**src/rtl/hd44780_cmd_queue.sv**
```systemverilog
// Command/data FIFO feeding hd44780_bytesender, one byte at a time.
// After each byte the LCD is given its execution time: 53 us, or 3 ms after clear/home.
module hd44780_cmd_queue #(
    parameter int DEPTH_BITS  = 4,
    parameter int DELAY_SHORT = 636,
    parameter int DELAY_LONG  = 36000,
    parameter int TIMER_BITS  = 16
) (
    input  logic                  CLK_I,
    input  logic                  RST_I,
    input  logic                  STB_I,
    input  logic                  i_rs,
    input  logic [7:0]            i_data,
    output logic                  full,
    output logic                  empty,
    output logic [DEPTH_BITS:0]   count,
    output logic                  idle,
    output logic                  o_stb,
    output logic                  o_rs,
    output logic [7:0]            o_data,
    input  logic                  i_busy
);

    localparam int DEPTH = 1 << DEPTH_BITS;
    localparam logic [DEPTH_BITS:0]   CNT_FULL   = (DEPTH_BITS + 1)'(DEPTH);
    localparam logic [DEPTH_BITS:0]   CNT_ONE    = (DEPTH_BITS + 1)'(1);
    localparam logic [DEPTH_BITS-1:0] PTR_ONE    = DEPTH_BITS'(1);
    localparam logic [TIMER_BITS-1:0] LOAD_SHORT = TIMER_BITS'(DELAY_SHORT - 1);
    localparam logic [TIMER_BITS-1:0] LOAD_LONG  = TIMER_BITS'(DELAY_LONG - 1);
    localparam logic [TIMER_BITS-1:0] TIMER_ONE  = TIMER_BITS'(1);

    typedef enum logic [2:0] {
        S_IDLE,
        S_LAUNCH,
        S_WAITBUSY,
        S_WAITDONE,
        S_SETTLE
    } state_t;

    logic [8:0]            mem [DEPTH];
    logic [DEPTH_BITS-1:0] wr_ptr;
    logic [DEPTH_BITS-1:0] rd_ptr;
    logic [DEPTH_BITS:0]   count_next;
    logic [8:0]            head;
    logic                  push;
    logic                  pop;

    state_t                state;
    state_t                state_next;
    logic [TIMER_BITS-1:0] timer;
    logic [TIMER_BITS-1:0] timer_next;
    logic [1:0]            wd;
    logic [1:0]            wd_next;
    logic                  long_q;
    logic                  long_next;
    logic                  stb_next;
    logic                  rs_next;
    logic [7:0]            data_next;

    // The registered full flag governs, so a pop in the same cycle never admits a write.
    assign push = STB_I && !full;
    assign head = mem[rd_ptr];

    always_comb begin
        unique case ({push, pop})
            2'b10:   count_next = count + CNT_ONE;
            2'b01:   count_next = count - CNT_ONE;
            default: count_next = count;
        endcase
    end

    always_ff @(posedge CLK_I) begin
        if (push) begin
            mem[wr_ptr] <= {i_rs, i_data};
        end
    end

    always_comb begin
        state_next = state;
        timer_next = timer;
        wd_next    = wd;
        long_next  = long_q;
        stb_next   = 1'b0;
        rs_next    = o_rs;
        data_next  = o_data;
        pop        = 1'b0;
        case (state)
            S_IDLE: begin
                if (!empty && !i_busy) begin
                    pop        = 1'b1;
                    stb_next   = 1'b1;
                    rs_next    = head[8];
                    data_next  = head[7:0];
                    long_next  = !head[8] && (head[7:2] == 6'd0) && (head[1:0] != 2'd0);
                    state_next = S_LAUNCH;
                end
            end
            S_LAUNCH: begin
                wd_next    = 2'd2;
                state_next = S_WAITBUSY;
            end
            // Busy may never be seen if the sender is quick; the watchdog prevents a deadlock.
            S_WAITBUSY: begin
                if (i_busy || wd == 2'd0) begin
                    state_next = S_WAITDONE;
                end else begin
                    wd_next = wd - 2'd1;
                end
            end
            S_WAITDONE: begin
                if (!i_busy) begin
                    timer_next = long_q ? LOAD_LONG : LOAD_SHORT;
                    state_next = S_SETTLE;
                end
            end
            S_SETTLE: begin
                if (timer == '0) begin
                    state_next = S_IDLE;
                end else begin
                    timer_next = timer - TIMER_ONE;
                end
            end
            default: state_next = S_IDLE;
        endcase
    end

    always_ff @(posedge CLK_I or posedge RST_I) begin
        if (RST_I) begin
            state  <= S_IDLE;
            timer  <= '0;
            wd     <= 2'd0;
            long_q <= 1'b0;
            o_stb  <= 1'b0;
            o_rs   <= 1'b0;
            o_data <= 8'h00;
            wr_ptr <= '0;
            rd_ptr <= '0;
            count  <= '0;
            full   <= 1'b0;
            empty  <= 1'b1;
            idle   <= 1'b1;
        end else begin
            state  <= state_next;
            timer  <= timer_next;
            wd     <= wd_next;
            long_q <= long_next;
            o_stb  <= stb_next;
            o_rs   <= rs_next;
            o_data <= data_next;
            if (push) begin
                wr_ptr <= wr_ptr + PTR_ONE;
            end
            if (pop) begin
                rd_ptr <= rd_ptr + PTR_ONE;
            end
            count  <= count_next;
            full   <= (count_next == CNT_FULL);
            empty  <= (count_next == '0);
            idle   <= (count_next == '0) && (state_next == S_IDLE);
        end
    end

endmodule
```
**config.mk**
```make
export PLATFORM = asap7
export DESIGN_NAME = hd44780_cmd_queue
export DESIGN_NICKNAME = d
export VERILOG_FILES = /design/src/rtl/hd44780_cmd_queue.sv
export SDC_FILE = /design/constraint.sdc
export NUM_CORES = 1
export LEC_CHECK = 0
export BUFFER_PORTS_ARGS = -buffer_cell BUFx2_ASAP7_75t_R
export CAP_MARGIN = 20
export CORE_MARGIN = 2.5
export CORE_UTILIZATION = 56
export CORNER = TC
export DETAILED_ROUTE_END_ITERATION = 16
export GPL_TIMING_DRIVEN = 0
export PLACE_DENSITY = 0.84
export SLEW_MARGIN = 10
export SYNTH_ARGS = -nofsm -noshare
export SYNTH_HDL_FRONTEND = slang
export SYNTH_SLANG_ARGS = --single-unit
```
**constraint.sdc**
```tcl
# times in ps, capacitances in fF
create_clock -name CLK_I -period 370 [get_ports CLK_I]
set_clock_uncertainty 10 [all_clocks]
set_input_delay 74 -clock CLK_I [delete_from_list [all_inputs] [get_ports CLK_I]]
set_output_delay 74 -clock CLK_I [all_outputs]
set_load 10 [all_outputs]
```
Yosys cells after proc, flatten, opt, wreduce, memory -nomap -nowiden:

Memories as Yosys holds them, arrays and structs flattened.
Index checks and enable logic that the tools add are counted.

* multiplexer cells: 16
* add/sub/neg operators: 6
* div/mod/pow operators: 0
* bitwise logic cells: 0
* $lt $le $gt $ge: 0
* shift operators: 0
* multiply operators: 0
* equality and inequality tests: 10
* reductions and logical operators: 22

Operator list (count)
* $mux 16: 3
* $pmux 16 s2: 1
* $logic_not 16->1: 1
* $sub 16x1->16 const B: 1
* $pmux 3 s5: 1
* $mux 3: 4
* $pmux 5 s2: 1
* $add 4x1->4 const B: 2
* $eq 3x2->1 const B: 2
* $logic_not 3->1: 2
* $logic_not 6->1: 1
* $ne 2x2->1 const B: 3
* $reduce_bool 2->1: 3
* $add 5x1->5 const B: 1
* $eq 5x5->1 const B: 1
* $logic_and 1x1->1: 5
* $logic_not 5->1: 1
* $sub 5x1->5 const B: 1
* $logic_not 1->1: 4
* $mux 1: 4
* $pmux 2 s2: 1
* $reduce_and 2->1: 2
* $eq 3x1->1 const B: 1
* $eq 3x3->1 const B: 1
* 7 further kinds: 7

* bits in writable memories: 144
* word-level logic and storage cells: 68
* register bits: 48
* input port bits: 13
* bits in latches: 0
* output and inout bits: 18
* memories: 1
* bits in read-only memories: 0

Memories
* mem: depth 16, width 9, rd ports 1, clocked after memory_dff 0, wr ports 1, line 40 `logic [8:0] mem [DEPTH];`

Depth between registers and ports, before layout:

Gate-level depths: netlist (run 1).

* depth in word-level cells: 8
* mapped depth: 10
* depth with buffers taken out: 9

Worst setup path after synthesis (run 1):

OpenSTA, ideal clock, no wires.

* path kind: register -> register
* from: reg timer[0]
* to: reg timer[9]
* slack: -11.3 ps
* clock period less this slack: 381.3 ps
* data required time: 334.2 ps
* library setup time: 25.8 ps
* arrival time: 345.5 ps
* buffers on the path: 1
* cell stages (with the launch flop): 10
* path through: DFFASRHQNx1 AND4x2 AND5x2 AND4x2 AO21x2 AND2x4 INVx4 BUFx12f OA211x2 AOI21x1

* longest elaborated chain between the ends: 3
* elaborated cells on any way between the ends: 6
* classes of those cells: 1 x add/sub; 1 x eq/ne; 2 x mux; 2 x reduce/logical

Ends and longest elaborated chain
* start, declared: line 50 `logic [TIMER_BITS-1:0] timer;`
* start signal, assigned: line 144 `timer <= timer_next;`
* $sub 16x1->16 or $logic_not 16->1 (tied branches): line 120, 117
* $mux 16 or $ne 2x2->1 (tied branches)
* $pmux 16 s2 or $reduce_and 3->1 (tied branches)

Parallel ways exist; a longest one is shown, timed or not. The select of a mux whose other input is x is not followed.
A chain may end at the register's enable or synchronous reset.

Worst setup path after layout (run 1):

* from: reg rd_ptr[0]
* to: reg long_q

* longest elaborated chain between the ends: 4
* elaborated cells on any way between the ends: 6
* classes of those cells: 5 x reduce/logical; 1 x memory

Ends and longest elaborated chain
* start, declared: line 42 `logic [DEPTH_BITS-1:0] rd_ptr;`
* start signal, assigned: line 154 `rd_ptr <= rd_ptr + PTR_ONE;`
* $mem_v2 16x9 *
* $logic_not 6->1 or $logic_not 1->1 (tied branches): line 94 `long_next = !head[8] && (head[7:2] == 6'd0) && (head[1:0] != 2'd0);`
* $logic_and 1x1->1: line 94
* $logic_and 1x1->1 *: line 94
* end signal, assigned: line 146 `long_q <= long_next;`
* end, declared: line 54 `logic long_q;`

Every way passes the cells marked *; elsewhere a longest branch is shown, timed or not.

==> metrics.yaml, run 1 <==
status: "finished clean"
drtIter0Drc: 299
grt_pass1_vias: 8628
hold_viol: 0
power_mw: 3.61
cts-root-buf: "BUFx4"
wl_per_cell_um: 2.49
synth.avg_cell_area_um2: 0.131
setup_violations: 0
synthTopCellsByArea: "DFFHQNx1, DFFASRHQNx1, NAND2x1, AO21x1, OA21x2"
arrival_ps: 428
fillCellCount: 1129
synth_seq_cells: 192
viasPerCell: 7.72
totalWireLength_um: 3180
clock_power_share: 0.145
dr_total_vias: 9832
worst_slew_pin_slew_ps: 101
grt_max_degree: 28
clk_pin_slew_ps: 20
numClockSinks: 192
final_cells: 1274
regArea_um2: 60.2
max_freq_ghz: 2.71
power_frac_comb: 0.483
portBuffers: 30
clock_path_buffers: 2
grt.overflow.total: 0
powerDensity_mw_per_mm2: 23500
slew_violations: 0
slew_headroom: 0.684
initial_utilization: 0.578
critPathMaxFanout: 10
wl_m3_um: 1550
grt_pass1_wl_um: 4760
synth_area_um2: 135
post_dp_cell_area_um2: 143
finalInstanceArea_um2: 154
post-place-cells: 1220
ant_nets: 0
drive_gt1_frac: 0.320
core_um2: 234
n_antenna_cell: 0
area_growth_pct: 14.0
ir_drop_uv: 11700
seq_area_frac_synth: 0.446
multi_input_area_um2: 65.3
synthArstFlopShare: 0.250
syn_inst: 1030
yosysTopAreaCellShare: 0.311
synth_common_cells: "NAND2x1, DFFHQNx1, AO21x1"
firstDrtPassIters: 4
die_h_um: 20.5
critPathSlowestCell: "DFFASRHQNx1"
min_path_type: "in -> reg"
die_area_um2: 421
ys_types: 41
crit_required_ps: 428
drc: 0
m2_length_um: 1110
endpoint_kind: "flip-flop"
synth_most_common_cell: "NAND2x1"
die_w_um: 20.5
critPathKind: "reg -> reg"
crit_top_cell: "NAND2x1"
worstSetupStartpointType: "flip-flop"
crit_family: "simple AND/OR/NAND/NOR gates"
nets: 1163
clk_latency_ps: 90
place_congestion: 0.620
crit_chain: "BUFx3 -> BUFx2 -> NAND2x1 -> OA21x2 -> AO32x1 -> OR4x1 -> NAND2x1 -> AND5x1 -> AO22x1"
ys.flop_type: "DFFHQNx1"
intPower_mw: 2.23
drv_cap: 0
cts_buffers: 17
path_buf_inv: 2
swShare: 0.383
yosys.area.top_type: "DFFHQNx1"
slowest_delay_ps: 58
post-route-util: 0.658
leakage_nw: 123
post-route-period-util: 0.999
sequentialPowerShare: 0.372
rows: 56
wl_m4_um: 456
cts_tree: "built"
dp_hpwl_um: 2220
ioPinCount: 31
grt_use_total: 0.0898
yosys_warnings: 1
htreeDepth: 4
fin_crit_ps: 370
p_sw_mw: 1.38
kinds of logic after synthesis:
kind of cell    Yosys count  share of synthesized area
fa+ha+maj                 1                    0.00151
xor+xnor                 17                     0.0202
flops                   192                      0.446
buf+inv                 173                     0.0734
compound gates          297                      0.224
other cells               1                   0.000324
simple gates            349                      0.234
worst reg2reg max path: stages (launching register included):
cell and delay (ps):
DFFASRHQNx1 58, BUFx3 29, BUFx2 43, NAND2x1 18, OA21x2 20, AO32x1 33
OR4x1 52, NAND2x1 22, AND5x1 43, AO22x1 24
worst paths after layout:
check,start,to,slack (ps),depth (start not counted)
min reg2reg,timer[15]$_DFFE_PP0P_,timer[15]$_DFFE_PP0P_,50,1
min,i_data[0],mem[4][0]$_DFFE_PP_,6,2
max in group asynchronous,RST_I,timer[9]$_DFFE_PP0P_,255,4
max,rd_ptr[0]$_DFFE_PP0P_,long_q$_DFFE_PP0P_,0.4,9
min in group asynchronous,RST_I,count[4]$_DFF_PP0_,13,3
max reg2reg,rd_ptr[0]$_DFFE_PP0P_,long_q$_DFFE_PP0P_,0.4,9
routing by layer:
| layer | up-vias | part of all wire | global-route usage |
|---|---|---|---|
| M7 | - | 0 | 0 |
| M6 | 0 | 0 | 0 |
| M5 | 0 | 0.018 | 0.0165 |
| M4 | 48 | 0.14 | 0.0241 |
| M3 | 730 | 0.49 | 0.181 |
| M2 | 5410 | 0.35 | 0.214 |
| M1 | 3644 | - | - |
state kept, by name (all words and copies together), names as in the netlist, 2 cells and up:
register / flops
wr_ptr: 4
wd: 2
state: 3
rd_ptr: 4
o_data: 8
mem: 144
timer: 16
count: 5
placed cells by master (no fill, tap or decap), types with 3 or more instances in the layout:
cell | synthesis | final
OA211x2 | 54 | 54
AO21x1 | 114 | 114
OAI21x1 | 10 | 10
AND2x2 | 31 | 29
CKINVDCx6p67 | 0 | 4
AND4x2 | 2 | 3
BUFx4f | 1 | 4
BUFx6f | 0 | 4
OR3x1 | 30 | 30
AND4x1 | 23 | 22
NOR2x1 | 65 | 64
DFFASRHQNx1 | 48 | 48
AND2x4 | 1 | 3
INVx1 | 102 | 100
BUFx10 | 0 | 16
OR2x2 | 4 | 4
CKINVDCx8 | 0 | 4
XOR2x2 | 3 | 3
DFFHQNx1 | 144 | 144
AOI21x1 | 11 | 11
AO32x1 | 6 | 6
TIEHIx1 | 1 | 48
OR4x1 | 12 | 12
AND3x1 | 29 | 28
NAND2x1 | 145 | 143
XNOR2x2 | 14 | 14
BUFx3 | 1 | 31
OA21x2 | 93 | 93
BUFx2 | 67 | 82
CKINVDCx5p33 | 0 | 4
what timing repair did:
action                                  in CTS  in global routing
resized for setup                           19                 14
hold buffers                                 1                  0
endpoints found under the setup margin      22                  5
endpoints found under the hold margin       19                  0
setup buffers                               10                 13
pin swaps                                    2                 11
cloned                                       0                  0
cell type report:
cell class	instances	area share
multi-input cells	664	0.425
flip-flops and latches	192	0.392
plain buffers	68	0.0369
repair buffers	55	0.0303
inverters	103	0.0298
clock inverters	14	0.0271
clock buffers	18	0.0248
well taps	112	0.0212
tie cells	48	0.0137
through the flow:
stage,setup TNS (ps),setup slack [ps],hold WS [ps]
after floorplan,0,0.0835,46.0
after global placement,-532,-39.4,49.7
after detailed placement,-573,-40.7,50.0
after CTS,-4.05,-4.05,4.83
after global routing,-4.99,-1.90,4.65
final,0,0.425,5.56
power groups by stage:
stage	Sequential (mW)	Clock, mW	Combinational (mW)
final	1.34	0.523	1.74
after global routing	1.36	0.541	1.80
after CTS	1.34	0.521	1.70
after detailed placement	1.37	0	1.65
after global placement	1.37	0	1.63
after floorplan	1.35	0	1.42
Note: power is estimated with default switching activity, not from simulation.
==> run 2, diff against run 1 <==
CELL_PAD_IN_SITES_DETAIL_PLACEMENT = 2   (was not set)
CELL_PAD_IN_SITES_GLOBAL_PLACEMENT = 2   (was not set)
CORE_UTILIZATION = 38   (was 56)
==> metrics.yaml, run 2 (same netlist as run 1, synthesis figures left out) <==
drv_cap: 0
rsz0062_at_grt: "yes"
regArea_um2: 60.2
nets: 1165
endpoint_kind: "flip-flop"
powerDensity_mw_per_mm2: 23900
reg2reg_slack_ps: 0.9
n_antenna_cell: 0
max_freq_ghz: 2.71
rr_endpoint: "long_q$_DFFE_PP0P_"
htreeDepth: 4
drc: 0
timing.hold.ws_ps: 9.60
rows: 69
die_h_um: 23.8
grt_pass1_wl_um: 5490
fin_crit_ps: 369
setup_violations: 0
totalWireLength_um: 3790
critPathMaxFanout: 11
crit_start: "rd_ptr[1]$_DFFE_PP0P_"
cts-root-buf: "BUFx4"
grt_pass1_vias: 9184
rr_worst_depth: 8
grt_max_degree: 27
hold_path_startpoint: "i_data[1]"
cts_buffers: 17
clock_path_buffers: 2
clk_latency_ps: 90
leakage_nw: 124
hold_viol: 0
min_to: "mem[2][1]$_DFFE_PP_"
worstSetupStartpointType: "flip-flop"
place_congestion: 0.564
area_growth_pct: 14.1
grt.overflow.total: 0
r2r-start: "rd_ptr[1]$_DFFE_PP0P_"
largestRegisters: "mem x144, timer x16, o_data x8"
slew_violations: 0
regMostFlops: "mem"
critPathKind: "reg -> reg"
viasPerCell: 7.64
final_common_cell: "DFFHQNx1"
firstDrtPassIters: 4
die_area_um2: 568
dp_hpwl_um: 2650
post-route-period-util: 0.998
final_cell_mix: "DFFHQNx1, NAND2x1, AO21x1, INVx1, OA21x2"
worst_slew_pin_slew_ps: 94.8
grt_use_total: 0.0789
fillCellCount: 2145
multi_input_area_um2: 65.4
dr_total_vias: 9944
power_mw: 3.68
numClockSinks: 192
die_w_um: 23.8
slew_headroom: 0.704
wl_per_cell_um: 2.91
min_path_type: "in -> reg"
clk_pin_slew_ps: 21
drive_gt1_frac: 0.321
core_um2: 350
portBuffers: 30
ioPinCount: 31
initial_utilization: 0.385
cts_tree: "built"
ant_nets: 0
drtIter0Drc: 186
hold_depth: 2
crit_required_ps: 427
arrival_ps: 426
status: "finished clean"
ir_drop_uv: 5420
largest_reg_flops: 144
run 2: changes by cell type in the layout (fill, tap and decap cells not counted), moves of 3 or more:
cell	change
BUFx3	-7
BUFx10	+4
CKINVDCx8	-4
INVx3	+3
BUFx6f	+5
BUFx12f	+3
run 2: where the power goes:
part | internal (mW) | switching (mW) | total (mW)
logic | 0.880 | 0.930 | 1.81
registers | 1.13 | 0.218 | 1.35
clock network | 0.284 | 0.239 | 0.523
run 2: metrics by stage:
stage          TNS (ps)  instances   util  worst slack, ps  area [um^2]
2_1_floorplan         0       1077      -           0.0835          137
3_3_place_gp       -650       1245  0.409            -43.2          143
3_5_place_dp       -751       1247  0.411            -45.4          144
4_1_cts           -7.88       1291  0.434            -4.18          152
5_1_grt           -1.02       1302  0.440            -1.02          154
6_report              0       1302  0.440            0.870          154
run 2: area by class of cell:
type	instances	share of cell area
Tie cell	48	0.0136
Multi-Input combinational cell	665	0.425
Clock inverter	7	0.0101
Tap cell	138	0.0261
Timing Repair Buffer	56	0.0317
Buffer	68	0.0412
Sequential cell	192	0.391
Clock buffer	25	0.0317
Inverter	103	0.0297
run 2: how the worst max path moves through the flow:
stage,endpoint,slack [ps],cells after the start
finish,long_q$_DFFE_PP0P_,0.9,8
global route,idle$_DFF_PP1_,-1,9
CTS,idle$_DFF_PP1_,-4,10
detailed placement,mem[13][4]$_DFFE_PP_,-45,8
global placement,mem[13][7]$_DFFE_PP_,-43,8
floorplan,timer[9]$_DFFE_PP0P_,0.08,9
run 2: metal layers:
metal  GRT usage  part of all wire  wire length [um]  up-vias
M7             0                 0                 0        -
M6             0                 0                 0        0
M5        0.0118             0.013                51        0
M4        0.0209             0.079               298       35
M3         0.164              0.49              1870      439
M2         0.184              0.41              1570     5821
M1             -                 -                 -     3649
run 2: worst max-delay path, cell delays in order (launching register included):
cell and delay (ps):
DFFASRHQNx1 73, BUFx6f 30, BUFx4f 26, AND2x4 27
AO32x1 36, OR4x1 55, NAND2x1 18, AND5x1 40
AO22x1 25
run 2: timing repair:
| item | 4_1_cts | 5_1_grt |
|---|---|---|
| pin swaps | 3 | 15 |
| cloned | 0 | 2 |
| endpoints found under the hold margin | 19 | 1 |
| setup endpoints to repair | 25 | 4 |
| hold buffers | 2 | 1 |
| gates resized for setup | 27 | 24 |
| setup buffers | 11 | 10 |
==> run 3, diff against run 2 <==
SETUP_SLACK_MARGIN = 5.0   (was not set)
==> metrics.yaml, run 3 (same netlist as run 1, synthesis figures left out) <==
sequentialPowerShare: 0.358
clock_path_buffers: 2
setup_violations: 1
place_congestion: 0.559
clk_latency_ps: 90
fin_crit_ps: 375
swShare: 0.368
grt.overflow.total: 0
final_common_cell: "DFFHQNx1"
final_cells: 1304
post-route-period-util: 1.01
grt_max_degree: 21
endpoint_kind: "flip-flop"
cts_buffers: 17
portBuffers: 30
die_w_um: 23.8
critPathSlowestCell: "DFFASRHQNx1"
critPathKind: "reg -> reg"
arrival_ps: 433
leakage_nw: 126
power_frac_comb: 0.491
slew_headroom: 0.696
drive_gt1_frac: 0.323
die_area_um2: 568
min_path_type: "in -> reg"
rsz0062_at_grt: "yes"
rows: 69
p_sw_mw: 1.39
critPathMaxFanout: 5
slew_violations: 0
totalWireLength_um: 3800
largest_reg_flops: 144
core_um2: 350
drv_cap: 0
fin_ws_ps: -5.22
largestRegisters: "mem x144, timer x16, o_data x8"
crit_chain: "BUFx6f -> AND4x2 -> AND3x4 -> FAx1 -> AND4x1 -> AOI21x1 -> XNOR2x2 -> OA21x2 -> AND3x4 -> AND4x1"
worst_slew_pin_slew_ps: 97.1
path_buf_inv: 1
dp_hpwl_um: 2640
crit_required_ps: 428
status: "complete, but fails checks"
clk_pin_slew_ps: 19
clock_power_share: 0.152
timing.hold.ws_ps: 12.0
hold_viol: 0
final_cell_mix: "DFFHQNx1, NAND2x1, AO21x1, INVx1, OA21x2"
cts-root-buf: "BUFx4"
firstDrtPassIters: 4
grt_pass1_wl_um: 5570
post_dp_cell_area_um2: 144
powerDensity_mw_per_mm2: 24400
numClockSinks: 192
ioPinCount: 31
die_h_um: 23.8
drc: 0
violations: "setup timing"
htreeDepth: 4
post-place-cells: 1247
slowest_delay_ps: 61
area_growth_pct: 14.5
finalInstanceArea_um2: 154
crit_family: "simple AND/OR/NAND/NOR gates"
worstSetupStartpointType: "flip-flop"
fillCellCount: 2173
wl_per_cell_um: 2.91
ir_drop_uv: 6280
max_freq_ghz: 2.67
viasPerCell: 7.55
grt_pass1_vias: 9409
intPower_mw: 2.38
nets: 1168
drtIter0Drc: 240
cts_tree: "built"
n_antenna_cell: 0
dr_total_vias: 9846
regMostFlops: "mem"
ant_nets: 0
initial_utilization: 0.385
grt_use_total: 0.0802
==> run 3: cell types whose count changed in the layout (fill, tap and decap cells not counted), moves of 2 or more <==
cell,previous run,this run
BUFx2,84,80
BUFx24,1,4
BUFx3,24,27
BUFx12f,4,6
BUFx6f,9,11
CKINVDCx5p33,2,0
CKINVDCx6p67,2,0
INVx1,100,98
INVx2,2,4
==> run 3: timing repair <==
item | 4_1_cts | 5_1_grt
pin swaps | 11 | 10
gates resized for setup | 37 | 26
endpoints found under the setup margin | 29 | 16
hold buffers | 1 | 1
gates cloned | 0 | 1
setup buffers | 12 | 12
hold endpoints to repair | 12 | 8
==> run 3: metrics by stage <==
stage | setup slack [ps] | setup TNS (ps) | power, mW | util
3_3_place_gp | -42.9 | -638 | 3.04 | 0.409
2_1_floorplan | 0.0835 | 0 | 2.77 | -
5_1_grt | -18.2 | -80.6 | 3.88 | 0.441
4_1_cts | -4.65 | -8.75 | 3.69 | 0.435
6_report | -5.22 | -5.22 | 3.77 | 0.441
3_5_place_dp | -42.9 | -691 | 3.06 | 0.410
==> run 3: layer usage <==
layer  up-vias  wire length, um  GRT usage
M5           0               39     0.0119
M7           -                0          0
M4          31              350     0.0244
M1        3654                -          -
M2        5718             1520      0.185
M6           0                0          0
M3         443             1890      0.166
==> run 3: path summary, 6_finish.rpt <==
kind	start	endpoint	slack (ps)	depth (start not counted)
worst min register to register	timer[15]$_DFFE_PP0P_	timer[15]$_DFFE_PP0P_	51	1
worst max-delay path	state[2]$_DFF_PP0_	idle$_DFF_PP1_	-5	10
max in group asynchronous	RST_I	idle$_DFF_PP1_	242	5
min in group asynchronous	RST_I	count[2]$_DFF_PP0_	21	4
worst min-delay path	i_data[1]	mem[4][1]$_DFFE_PP_	12	2
worst max register to register	state[2]$_DFF_PP0_	idle$_DFF_PP1_	-5	10
==> run 3: cell type report <==
cell class | instances | area (um^2) | area share
plain buffers | 69 | 6.95 | 0.0450
clock buffers | 27 | 5.93 | 0.0384
clock inverters | 4 | 0.306 | 0.00198
inverters | 103 | 4.64 | 0.0300
multi-input cells | 665 | 65.4 | 0.423
flip-flops and latches | 192 | 60.2 | 0.390
well taps | 138 | 4.02 | 0.0261
tie cells | 48 | 2.10 | 0.0136
repair buffers | 58 | 4.90 | 0.0317
==> run 3: power by group through the flow <==
stage	Sequential, mW	Combinational, mW	Clock [mW]
floorplan	1.35	1.42	0
global route	1.36	1.92	0.593
finish	1.35	1.85	0.571
detailed placement	1.37	1.69	0
global placement	1.37	1.67	0
CTS	1.35	1.77	0.574
